<file path="src/rtl/signed_bcd_converter.sv">
// Signed two's-complement to sign + packed BCD magnitude converter.
// Iterative double-dabble, one input bit per clock, start/busy/done handshake.
module signed_bcd_converter #(
  parameter int IN_W   = 8,
  parameter int DIGITS = 3
) (
  input  logic                  clk,
  input  logic                  rst_n,
  input  logic                  start,
  input  logic [IN_W-1:0]       din,
  output logic                  busy,
  output logic                  done,
  output logic                  neg,
  output logic [4*DIGITS-1:0]   bcd
);

  localparam int CW = $clog2(IN_W + 1);

  typedef enum logic {IDLE, CONV} state_t;

  state_t                state;
  logic [IN_W-1:0]       mag;
  logic [4*DIGITS-1:0]   scratch;
  logic [CW-1:0]         count;
  logic                  sign;

  logic [4*DIGITS-1:0]   next_scratch;
  logic [IN_W-1:0]       next_mag;
  logic [3:0]            digit;
  logic                  carry;

  // Add-3 on every digit >= 5, then shift {scratch, mag} left by one;
  // the carry chain moves each adjusted digit's MSB into the next digit.
  always_comb begin
    next_scratch = '0;
    digit        = '0;
    carry        = mag[IN_W-1];
    for (int d = 0; d < DIGITS; d++) begin
      digit = scratch[4*d +: 4];
      if (digit >= 4'd5)
        digit = digit + 4'd3;
      next_scratch[4*d +: 4] = {digit[2:0], carry};
      carry = digit[3];
    end
    next_mag = {mag[IN_W-2:0], 1'b0};
  end

  always_ff @(posedge clk or negedge rst_n) begin
    if (!rst_n) begin
      state   <= IDLE;
      mag     <= '0;
      scratch <= '0;
      count   <= '0;
      sign    <= 1'b0;
      busy    <= 1'b0;
      done    <= 1'b0;
      neg     <= 1'b0;
      bcd     <= '0;
    end else begin
      done <= 1'b0;
      case (state)
        IDLE: begin
          if (start) begin
            sign    <= din[IN_W-1];
            mag     <= din[IN_W-1] ? (~din + 1'b1) : din;
            scratch <= '0;
            count   <= CW'(IN_W);
            busy    <= 1'b1;
            state   <= CONV;
          end
        end
        CONV: begin
          scratch <= next_scratch;
          mag     <= next_mag;
          count   <= count - CW'(1);
          if (count == CW'(1)) begin
            bcd   <= next_scratch;
            neg   <= sign;
            done  <= 1'b1;
            busy  <= 1'b0;
            state <= IDLE;
          end
        end
        default: state <= IDLE;
      endcase
    end
  end

endmodule
</file>
<file path="config.mk">
export PLATFORM = ihp-sg13g2
export DESIGN_NAME = signed_bcd_converter
export DESIGN_NICKNAME = d
export VERILOG_FILES = /design/src/rtl/signed_bcd_converter.sv
export SDC_FILE = /design/constraint.sdc
export NUM_CORES = 1
export LEC_CHECK = 0
export BUFFER_PORTS_ARGS = -buffer_cell sg13g2_buf_4
export CAP_MARGIN = 25
export CORE_UTILIZATION = 50
export DETAILED_ROUTE_END_ITERATION = 7
export PLACE_DENSITY = 0.68
export RECOVER_POWER = 25
export SETUP_SLACK_MARGIN = 0.3
export SYNTH_ARGS = -nofsm -noshare
export SYNTH_HDL_FRONTEND = slang
export SYNTH_SLANG_ARGS = --single-unit
</file>
<file path="constraint.sdc">
create_clock -name clk -period 1.3 [get_ports clk]
set_input_delay 0.26 -clock clk [delete_from_list [all_inputs] [get_ports clk]]
set_output_delay 0.26 -clock clk [all_outputs]
set_load 0.03 [all_outputs]
</file>
## Word level (Yosys, flattened, before mapping)

Cells that the tools add are included.

| storage, ports and cells | value |
|---|---|
| input port bits | 11 |
| flip-flop bits (word level) | 41 |
| output and inout bits | 15 |
| logic and storage cells | 43 |

| cells by class | value |
|---|---|
| mux-type cells | 18 |
| add/subtract/negate cells | 5 |
| bitwise logic cells | 2 |
| equality and inequality tests | 3 |
| reduce and logical (&&, ||, !) cells | 3 |
| order comparisons | 3 |

Operators with widths:

| kind | number |
|---|---|
| $pmux 12 s2 | 1 |
| $mux 8 | 2 |
| $pmux 8 s2 | 1 |
| $ge 4x3->1 const B | 3 |
| $mux 12 | 1 |
| $mux 4 | 3 |
| $add 4x2->4 const B | 2 |
| $add 8x1->8 const B | 1 |
| $not 8->8 | 1 |
| $pmux 4 s2 | 1 |
| $mux 1 | 6 |
| $reduce_and 2->1 | 3 |
| $eq 4x1->1 const B | 1 |
| $pmux 1 s2 | 2 |
| $sub 4x1->4 const B | 1 |
| $add 3x2->3 const B | 1 |
| $mux 3 | 1 |
| $ne 2x1->1 const B | 1 |
| $ne 2x2->1 const B | 1 |
| $not 1->1 | 1 |

## Depth between registers and ports, before layout

Gate-level depths: netlist of the first run.

| logic depth | value |
|---|---|
| depth in word-level cells | 5 |
| depth in mapped cells | 6 |
| gate-level depth less buffers | 4 |

## Least setup slack after synthesis of the first run

OpenSTA, ideal clock, no wires.

| timing path | value |
|---|---|
| kind | input to register |
| start point | in din[2] |
| end point | reg mag[5] |
| setup slack | 340 ps |
| stages | 4 |
| data required time | 1,184 ps |
| library setup time | 116 ps |
| data arrival time | 844 ps |
| buffers on the path | 0 |
| cells stage by stage | or4_1 > o21ai_1 > and4_1 > or3_1 |

| between the ends | value |
|---|---|
| word-level cells in the longest chain between the ends | 5 |

RTL lines:

| item | line | RTL |
|---|---|---|
| start: declaration | 10 | `input logic [IN_W-1:0] din,` |
| $not 8->8 | 65 | `mag <= din[IN_W-1] ? (~din + 1'b1) : din;` |
| $add 8x1->8 | 65 |  |
| $mux 8 | 65 |  |
| $mux 8 | 63 | `if (start) begin` |
| $pmux 8 s2 | 61 | `case (state)` |
| end signal: assignment | 65 |  |
| end signal: assignment | 74 | `mag <= next_mag;` |
| end: declaration | 22 | `logic [IN_W-1:0] mag;` |

Every way passes these cells. The select of a mux whose other input is x is not followed.
A chain may end at the register's enable or synchronous reset.

## Final worst setup path of the first run

| timing path | value |
|---|---|
| start point | reg state |
| end point | reg bcd[11] |

| between the ends | value |
|---|---|
| word-level cells in the longest chain between the ends | 1 |

RTL lines:

| item | line | RTL |
|---|---|---|
| start: declaration | 21 | `state_t state;` |
| start signal: assignment | 50 | `state <= IDLE;` |
| start signal: assignment | 69 | `state <= CONV;` |
| start signal: assignment | 81 | `state <= IDLE;` |
| $reduce_and 2->1 (no source line) | - |  |
| end signal: assignment | 77 | `bcd <= next_scratch;` |
| end: declaration | 14 | `output logic [4*DIGITS-1:0] bcd` |

Every way passes these cells.

==> results.md, run 1 <==
- Status: finished clean
- Initial antenna violation count: 0
- Sequential Power Share: 55.1%
- Placeable Area: between 7000 and 8000 µm²
- First-pass GRT wire length: approximately 10000 µm
- DIE AREA: between 10000 and 15000 µm²
- Cell area after placement: approximately 4100 µm²
- Slew HR: about 92%
- Net Sw Frac: about 28%
- Synthesized area: 3660 µm²
- Bufs on Longest Clock Path: 2
- Seq cells post-synth: between 40 and 50
- Max-cap viol count: 0
- # rows: 22
- Period utilization: roughly three quarters
- Count of cell types in the netlist: 25
- Hold Path Depth: 3
- Crit path kind: reg -> reg
- Critical Path Start Type: flip-flop
- Global route overflow: 0
- Dpl cells: 245
- Antenna cells: 0
- CP max stage delay: 220 ps
- Min Clock Period, post-route: 958 ps
- Main flop type after synthesis: dfrbpq_1
- I/O pins: 26
- Leak pwr: around 190 nW
- Post-route setup slack: approximately 340 ps
- Vias/cell: around 6.0
- Crit end category: flip-flop
- CTS tree: built
- Net count after synthesis: roughly 220
- Pre-antenna DRT Iters: 4
- Pwr dens: between 1000 and 1500 nW/µm²
- Most common cell after layout, fill and taps aside: dfrbpq_1
- Internal cell power: 3.56 mW
- Synthesized area per cell: approximately 18 µm²
- Final hold violations: 0
- Setup TNS: 0 ps
- Sequential share of the synthesized area: a little over half
- RSZ-0062 raised after global routing: no
- Cell breakdown of the critical path: nand2_1, nor4_2, buf_4, buf_2, mux2_1
- Area grow syn2layout: 18.9%
- Worst Clk Skew: about 4.9 ps
- Clock root buffer: buf_4
- Port buffer count: 25
- Starting Density: about half
- Die width: ~120 µm
- Residual DRC count: 0
- Most frequent cells in the layout: 40 x dfrbpq_1, 34 x buf_4, 25 x o21ai_1, 25 x buf_1, 24 x nand2_1
- Req. time, crit path: 1420 ps
- Worst reg-to-reg path cell count: 5
- N_taps: 0
- Worst Hold Class: in -> reg
- # clock sinks: a little over 40
- Slew Limit Fails: 0
- Largest net degree at the start of global routing: 9
- Post-Layout Cell Count: 267
- Crit path max fanout: 5
- P_sw: approximately 1.4 mW
- Clock-pin slew on the worst setup and hold paths: around 50 ps
- Dpl hpwl: around 4700 µm
- Chip height: between 100 and 150 µm
- Overall Global Routing Usage: under 10%
- CP arrival: 1070 ps
- Syn Inst Count: between 200 and 250
- WL final: slightly above 6000 µm
- Num CTS Buffers: 9
- Layout cell share with drive strength beyond 1: around 15%
- Final setup violating endpoints: 0
- Remaining antenna violation count: 0
- CTS H-tree depth: 3
- Cts hold-fix bufs: 0
- Setup Slack @ Placement: around 190 ps
- Yosys warnings: 1
- Number of max-fanout violations in the final report: 0
- WL/cell: between 20 and 25 µm
- Crit. Startpoint: state
- Clock power share: a little under an eighth
- Slew @ Worst Pin: 210 ps
- DR vias: approximately 1600
- Placer Congestion: 0.504
- Vias in the first global route: 1653
- Worst VDD drop: roughly 0.009 V
- Worst skew pair latency: roughly 230 ps
- Initial DRC Count: ~130
- Slowest cell on the critical path: dfrbpq_1
- Hold Path Origin: din[0]
- Nets: 273
- Reg-to-reg critical path startpoint: state
- Max Clk Rate: around 1000 MHz
- Part of the power in combinational logic: between 30% and 40%
- Final instance area: between 4000 and 5000 µm²
-- power groups by stage --
stage / Sequential (mW) / Clock [mW] / Combinational [mW]
floorplan: 2.87 / 0 / 0.928
global placement: 2.74 / 0 / 1.58
detailed placement: 2.76 / 0 / 1.63
CTS: 2.75 / 0.583 / 1.66
global route: 2.79 / 0.638 / 1.84
finish: 2.74 / 0.563 / 1.67
-- registers in the layout, indices dropped and copies added (netlist names) --
signal / cells
neg: 1
state: 1
scratch: 12
mag: 8
sign: 1
count: 4
busy: 1
bcd: 12
done: 1
-- kinds of logic after synthesis --
| family | count (synthesis) | share of synthesized area (%) |
|---|---|---|
| AND/OR/NAND/NOR | 77 | 18.1 |
| buffers and inverters | 17 | 3.23 |
| AO/OA/AOI/OAI | 48 | 12.6 |
| flip-flops | 41 | 54.9 |
| XOR/XNOR | 8 | 3.18 |
| multiplexers | 16 | 7.94 |
-- synthesized netlist by cell type, drive strengths merged (3+ instances only) --
cell type | n | area share, %
a21o | 4 | 1.4
a21oi | 13 | 3.2
a22oi | 6 | 1.8
and2 | 3 | 0.74
buf | 10 | 2.2
dfrbpq | 41 | 55
inv | 7 | 1.0
mux2 | 16 | 7.9
nand2 | 24 | 4.8
nand2b | 5 | 1.2
nand3 | 7 | 1.7
nor2 | 17 | 3.4
nor2b | 10 | 2.5
nor4 | 3 | 1.2
o21ai | 25 | 6.2
xnor2 | 4 | 1.6
xor2 | 4 | 1.6
-- stage by stage --
stage / power (mW) / hold WS [ps] / util [%]
6_report: 4.97 / 218 / 61.5
2_1_floorplan: 3.79 / 275 / -
3_3_place_gp: 4.32 / 292 / 58.6
5_1_grt: 5.27 / 195 / 61.5
4_1_cts: 4.99 / 208 / 61.6
3_5_place_dp: 4.40 / 294 / 58.6
-- final timing paths --
path                            slack, ps    endpoint
worst min-delay path                  220      mag[0]
worst max register to register        340     bcd[11]
worst max-delay path                  340     bcd[11]
min in group asynchronous             320      mag[0]
max in group asynchronous             470  scratch[7]
worst min register to register        300      mag[7]
-- layer usage --
metal | track usage [%] | vias up | share of wire, % | wire length, µm
Metal1 | - | 861 | - | -
Metal2 | 16.9 | 708 | 56 | 3440
Metal3 | 9.58 | 26 | 42 | 2580
Metal4 | 0 | 0 | 2.1 | 129
Metal5 | 0 | - | 0 | 0
-- worst max-delay path: cells and delay by family, from the launching register on --
family	cells	cell delay (ps)
muxes	1	150
DFF	1	220
buffers and inverters	2	240
and+or+nand+nor	2	230
-- final cells by class --
type                            instances  area [µm²]
Multi-Input combinational cell        149        1530
Inverter                                7        38.1
Clock buffer                            9         131
Sequential cell                        41        2010
Timing Repair Buffer                   54         595
Clock inverter                          7        38.1
Fill cell                             379        2720
-- timing repair --
action,CTS,global route
pin swaps,1,1
gates resized for setup,4,3
setup buffers,4,2
setup endpoints to repair,4,14
(Power assumes the default switching activity.)
==> run 2: changes to the inputs <==
Settings changed: ABC_AREA set to 1.
Clock period 1.3 ns to 1 ns, I/O delays scaled along.
==> run 2 against run 1 <==
  * First-iteration DRC count up 19%
  * Setup slack worse by 240 ps
  * Synthesized cell count down 5.8%
  * Clock power up 33%
  * Count of clock-buffer cells in the layout unchanged
  * Non-clock buffer count up 39
  * Fmax up 6.3%
  * Via count up 8.8%
  * Final area up 16%
  * Die area down 2.5%
  * Cell count up 12%
  * Combinational power up 100%
==> results.md, run 2 <==
- Worst Clk Skew: a little over 7 ps
- Cts hold-fix bufs: 0
- Port buffer count: 25
- Die width: between 100 and 150 µm
- Pwr dens: about 1500 nW/µm²
- Part of the power in combinational logic: a little over two fifths
- DR vias: around 1700
- Dpl cells: about 230
- Residual DRC count: 0
- Vias in the first global route: between 1500 and 2000
- # rows: 21
- Yosys warnings: 1
- Syn Inst Count: between 150 and 200
- Slew Limit Fails: 0
- Most common cell after layout, fill and taps aside: buf_1
- DIE AREA: 14200 µm²
- Net count after synthesis: 206
- WL/cell: 24.1 µm
- Synthesized area: around 3500 µm²
- Clock power share: approximately a tenth
- Number of max-fanout violations in the final report: 0
- Main flop type after synthesis: dfrbpq_1
- Nets: between 300 and 400
- Count of cell types in the netlist: 25
- Slew HR: 90.1%
- Synth area leader: dfrbpq_1
- Post-route setup slack: approximately 100 ps
- Bufs on Longest Clock Path: 2
- Worst VDD drop: about 0.014 V
- Initial DRC Count: 158
- Placer Congestion: ~0.48
- Chip height: between 100 and 150 µm
- Critical Path Start Type: flip-flop
- Status: finished clean
- Total area of sequential cells: between 2000 and 2500 µm²
- Dpl hpwl: between 4000 and 5000 µm
- Largest net degree at the start of global routing: 9
- Final hold violations: 0
- Yosys top cell area share: 57.0%
- Post-synth top cells: 41 x dfrbpq_1, 34 x o21ai_1, 31 x nand2_1
- Synthesized area per cell: 18.1 µm²
- FF-to-FF setup slack: approximately 99 ps
- Area of the multi-input gates: 1340 µm²
- Starting Density: 53.2%
- Placeable Area: 6630 µm²
- Worst reg-to-reg path cell count: 6
- Setup Slack @ Placement: between 80 and 90 ps
- Setup TNS: 0 ps
- Fillers: 280
- Sequential Power Share: about 47%
- Num CTS Buffers: 9
- Remaining antenna violation count: 0
- Post-Layout Cell Count: between 200 and 300
- RR Endpoint: scratch[9]
- Hold path endpoint: mag[0]
- Largest registers: bcd: 12 flops, scratch: 12 flops, mag: 8 flops
- Worst Hold Class: in -> reg
- Final setup violating endpoints: 0
- Internal cell power: about 5.5 mW
- Net Sw Frac: 30.1%
- First-pass GRT wire length: between 10000 and 15000 µm
- Overall power: around 7.8 mW
- Cell area after placement: around 4000 µm²
- I/O pins: 26
- Vias/cell: 5.80
- Reg-to-reg critical path startpoint: scratch[10]
- Most frequent cells in the layout: 44 x buf_1, 34 x o21ai_1, 26 x dfrbpq_2
- Leak pwr: 148 nW
- P_sw: about 2.4 mW
- WL final: between 7000 and 8000 µm
- Clock root buffer: buf_4
- N_taps: 0
- Crit end category: flip-flop
- Req. time, crit path: approximately 1100 ps
- Overall Global Routing Usage: 7.17%
- Worst skew pair latency: 230 ps
- CTS H-tree depth: 3
- CTS tree: built
- Min Clock Period, post-route: between 900 and 1000 ps
- Hold Path Depth: 3
- Clock-pin slew on the worst setup and hold paths: 50 ps
- Seq cells post-synth: between 40 and 50
- Most common cell in the netlist: dfrbpq_1
- Crit path max fanout: 3
- Max Clk Rate: ~1100 MHz
- Synth top area cells: dfrbpq_1 57%, o21ai_1 8.7%, nand2_1 6.4%, mux2_1 3.6%, a22oi_1 3.1%
- Max-cap viol count: 0
- CP arrival: 1000 ps
- Pre-antenna DRT Iters: 4
- Final instance area: 5040 µm²
- Initial antenna violation count: 0
- # clock sinks: between 40 and 50
- Slew @ Worst Pin: ~250 ps
- RSZ-0062 raised after global routing: yes
- Hold Path Origin: din[0]
- Sequential share of the synthesized area: between 50% and 60%
- Period utilization: 90.1%
- Crit path kind: reg -> reg
- Layout cell share with drive strength beyond 1: between 40 and 50%
- Global route overflow: 0
- Area grow syn2layout: 43.0%
- Antenna cells: 0
run 2: layer usage:
metal | vias up | wire length (µm) | track usage, %
Metal1 | 887 | - | -
Metal2 | 797 | 4350 | 20.4
Metal3 | 51 | 2590 | 9.45
Metal4 | 0 | 276 | 0.201
Metal5 | - | 0 | 0
run 2: logic make-up after synthesis:
| family | share of synthesized area (%) |
|---|---|
| buffers and inverters | 7.46 |
| AOI/OAI and AO/OA | 14.8 |
| xor gates and xnor gates | 3.70 |
| muxes | 3.60 |
| and+or+nand+nor | 13.5 |
| DFF | 57.0 |
run 2: worst max-delay path by stage:
stage	from	endpoint	slack, ps	depth (start not counted)
final	scratch[10]	scratch[9]	100	6
after global routing	scratch[8]	scratch[9]	40	6
after CTS	count[3]	neg	170	5
after detailed placement	din[2]	mag[6]	90	7
after global placement	din[2]	mag[6]	110	7
after floorplan	state	bcd[8]	220	7
run 2: cell type report:
type / instances / area share, %
flip-flops and latches: 41 / 40.8
inverters: 22 / 3.63
clock buffers: 9 / 2.59
repair buffers: 93 / 25.6
multi-input cells: 127 / 26.7
clock inverters: 7 / 0.756
run 2: stage by stage:
stage	hold WS, ps	utilization (%)
floorplan	268	-
global placement	283	60.0
detailed placement	286	60.0
CTS	158	73.4
global route	181	76.1
finish	161	76.1
run 2: critical path, stage by stage (launching register included):
cell and delay, ps:
dfrbpq_2 200, inv_4 30, o21ai_1 120, buf_1 110, xnor2_1 130, nand2_1 110
o21ai_1 60
run 2: timing repair:
| action | in CTS | in global routing |
|---|---|---|
| setup buffers | 40 | 10 |
| resized for setup | 65 | 21 |
| endpoints found under the setup margin | 56 | 56 |
| pin swaps | 23 | 17 |
| cloned | 0 | 0 |
run 2: power groups by stage:
stage	combinational, mW	clock (mW)	sequential (mW)
floorplan	1.23	0	3.79
finish	3.38	0.747	3.67
detailed placement	2.11	0	3.64
global route	3.65	0.830	3.72
global placement	2.02	0	3.60
CTS	3.04	0.745	3.65
==> run 3: changes to the inputs <==
Settings changed: SETUP_SLACK_MARGIN 0.3 to unset.
==> run 3 against run 2 <==
  * First-iteration DRC count down 54%
  * Global-route usage down 1.3 points
  * Routed wire length is 22% lower
  * Register-to-register slack barely moved
  * Flip-flop and latch count unchanged
  * Core utilization shrank 14 points
  * Total power fell by 19%
  * Final area is 19% lower
  * Critical path depth up 1
==> results.md, run 3 (synthesized netlist as in run 2, its figures left out) <==
- I/O pins: 26
- N_taps: 0
- Slew @ Worst Pin: about 220 ps
- Antenna cells: 0
- Largest net degree at the start of global routing: 9
- Setup TNS: 0 ps
- CTS tree: built
- First-pass GRT wire length: ~9300 µm
- RR Endpoint: bcd[4]
- Max Clk Rate: 1100 MHz
- Area grow syn2layout: 15.9%
- WL/cell: about 23 µm
- Final hold violations: 0
- Post-Layout Cell Count: roughly 250
- Utilization after layout: 61.7%
- Stages on worst setup path: 7
- CTS resizes: 0
- Port buffer count: 25
- Req. time, crit path: around 1100 ps
- Period utilization: roughly nine tenths
- Initial antenna violation count: 0
- Overall power: ~6.3 mW
- Slowest cell on the critical path: dfrbpq_1
- Clock root buffer: buf_4
- Worst reg-to-reg path cell count: 7
- Placer Congestion: between 0.4 and 0.5
- Status: finished clean
- CP max stage delay: 210 ps
- Dpl hpwl: approximately 4400 µm
- Reg-to-reg critical path startpoint: count[2]
- Crit end category: flip-flop
- Vias in the first global route: about 1500
- Bufs on Longest Clock Path: 2
- Crit path max fanout: 8
- Pre-antenna DRT Iters: 4
- CP arrival: a little over 1000 ps
- Setup Slack @ Placement: approximately 94 ps
- Die width: between 100 and 150 µm
- RSZ-0062 raised after global routing: no
- Clock-pin slew on the worst setup and hold paths: 40 ps
- Max-cap viol count: 0
- DR vias: between 1000 and 1500
- CP dominant cell by count: nor2_2
- # clock sinks: slightly above 40
- FF-to-FF setup slack: around 90 ps
- Worst Hold Class: in -> reg
- Worst skew pair latency: 220 ps
- Placeable Area: about 6600 µm²
- Cell breakdown of the critical path: nor2_2, nand4_1, buf_2, inv_8, buf_8, nor2_2, a21oi_2
- Number of max-fanout violations in the final report: 0
- Post-CTS Setup Inserts: 0
- Hold path endpoint: mag[0]
- Slew HR: around nine tenths
- Largest registers: bcd: 12 flops, scratch: 12 flops, mag: 8 flops
- Most common cell after layout, fill and taps aside: dfrbpq_1
- Dpl cells: roughly 230
- CTS H-tree depth: 3
- Hold Path Origin: din[0]
- Final setup violating endpoints: 0
- Cell area after placement: ~3900 µm²
- Final instance area: ~4000 µm²
- Overall Global Routing Usage: ~6%
- Num CTS Buffers: 9
- Crit path kind: reg -> reg
- Residual DRC count: 0
- Initial DRC Count: between 70 and 80
- Layout cell share with drive strength beyond 1: between 20% and 30%
- Worst VDD drop: around 0.012 V
- Leak pwr: about 190 nW
- Delay-heaviest family, CP: buffers and inverters
- Global route overflow: 0
- Cts hold-fix bufs: 0
- Worst Path Buf+Inv: 3
- Vias/cell: ~6.0
- Remaining antenna violation count: 0
- Most frequent cells in the layout: 41 x dfrbpq_1, 34 x o21ai_1, 33 x buf_4
- WL final: around 5600 µm
- Worst Clk Skew: slightly above 3 ps
- Pwr dens: 1550 nW/µm²
- Critical Path Start Type: flip-flop
- Starting Density: ~53%
- Post-route setup slack: between 80 and 90 ps
- Min Clock Period, post-route: around 900 ps
- Chip height: approximately 120 µm
- Slew Limit Fails: 0
- # rows: 21
- Hold Path Depth: 3
- Min Hold Slack: about 160 ps
- Nets: between 200 and 300
- DIE AREA: between 10000 and 15000 µm²
[run 3: cell count changes in the layout (fill, tap and decap cells not counted), sizes merged]
cell  change
buf      -50
[run 3: final cells by class]
| class | count | area [µm²] |
|---|---|---|
| Sequential cell | 41 | 2010 |
| Clock inverter | 7 | 38.1 |
| Timing Repair Buffer | 43 | 506 |
| Fill cell | 333 | 2540 |
| Inverter | 22 | 149 |
| Multi-Input combinational cell | 127 | 1260 |
| Clock buffer | 9 | 131 |
[run 3: worst max path at each step]
stage	end	from	slack (ps)
after global placement	count[0]	state	110
after CTS	count[0]	state	90
after floorplan	bcd[4]	state	210
after global routing	count[0]	state	10
final	bcd[4]	count[2]	90
after detailed placement	mag[6]	din[2]	90
[run 3: routing by layer]
| layer | vias up | GRT usage, % | wire length [µm] |
|---|---|---|---|
| Metal2 | 650 | 15.4 | 3070 |
| Metal4 | 0 | 0.235 | 221 |
| Metal3 | 43 | 8.82 | 2350 |
| Metal5 | - | 0 | 0 |
| Metal1 | 791 | - | - |
[run 3: tightest hold or removal path: stages]
cell	delay [ps]
buf_4	70
inv_1	30
o21ai_1	50
[run 3: power breakdown]
| group | switching, mW | internal, mW |
|---|---|---|
| clock | 0.377 | 0.352 |
| combinational | 1.17 | 0.872 |
| sequential | 0.331 | 3.24 |
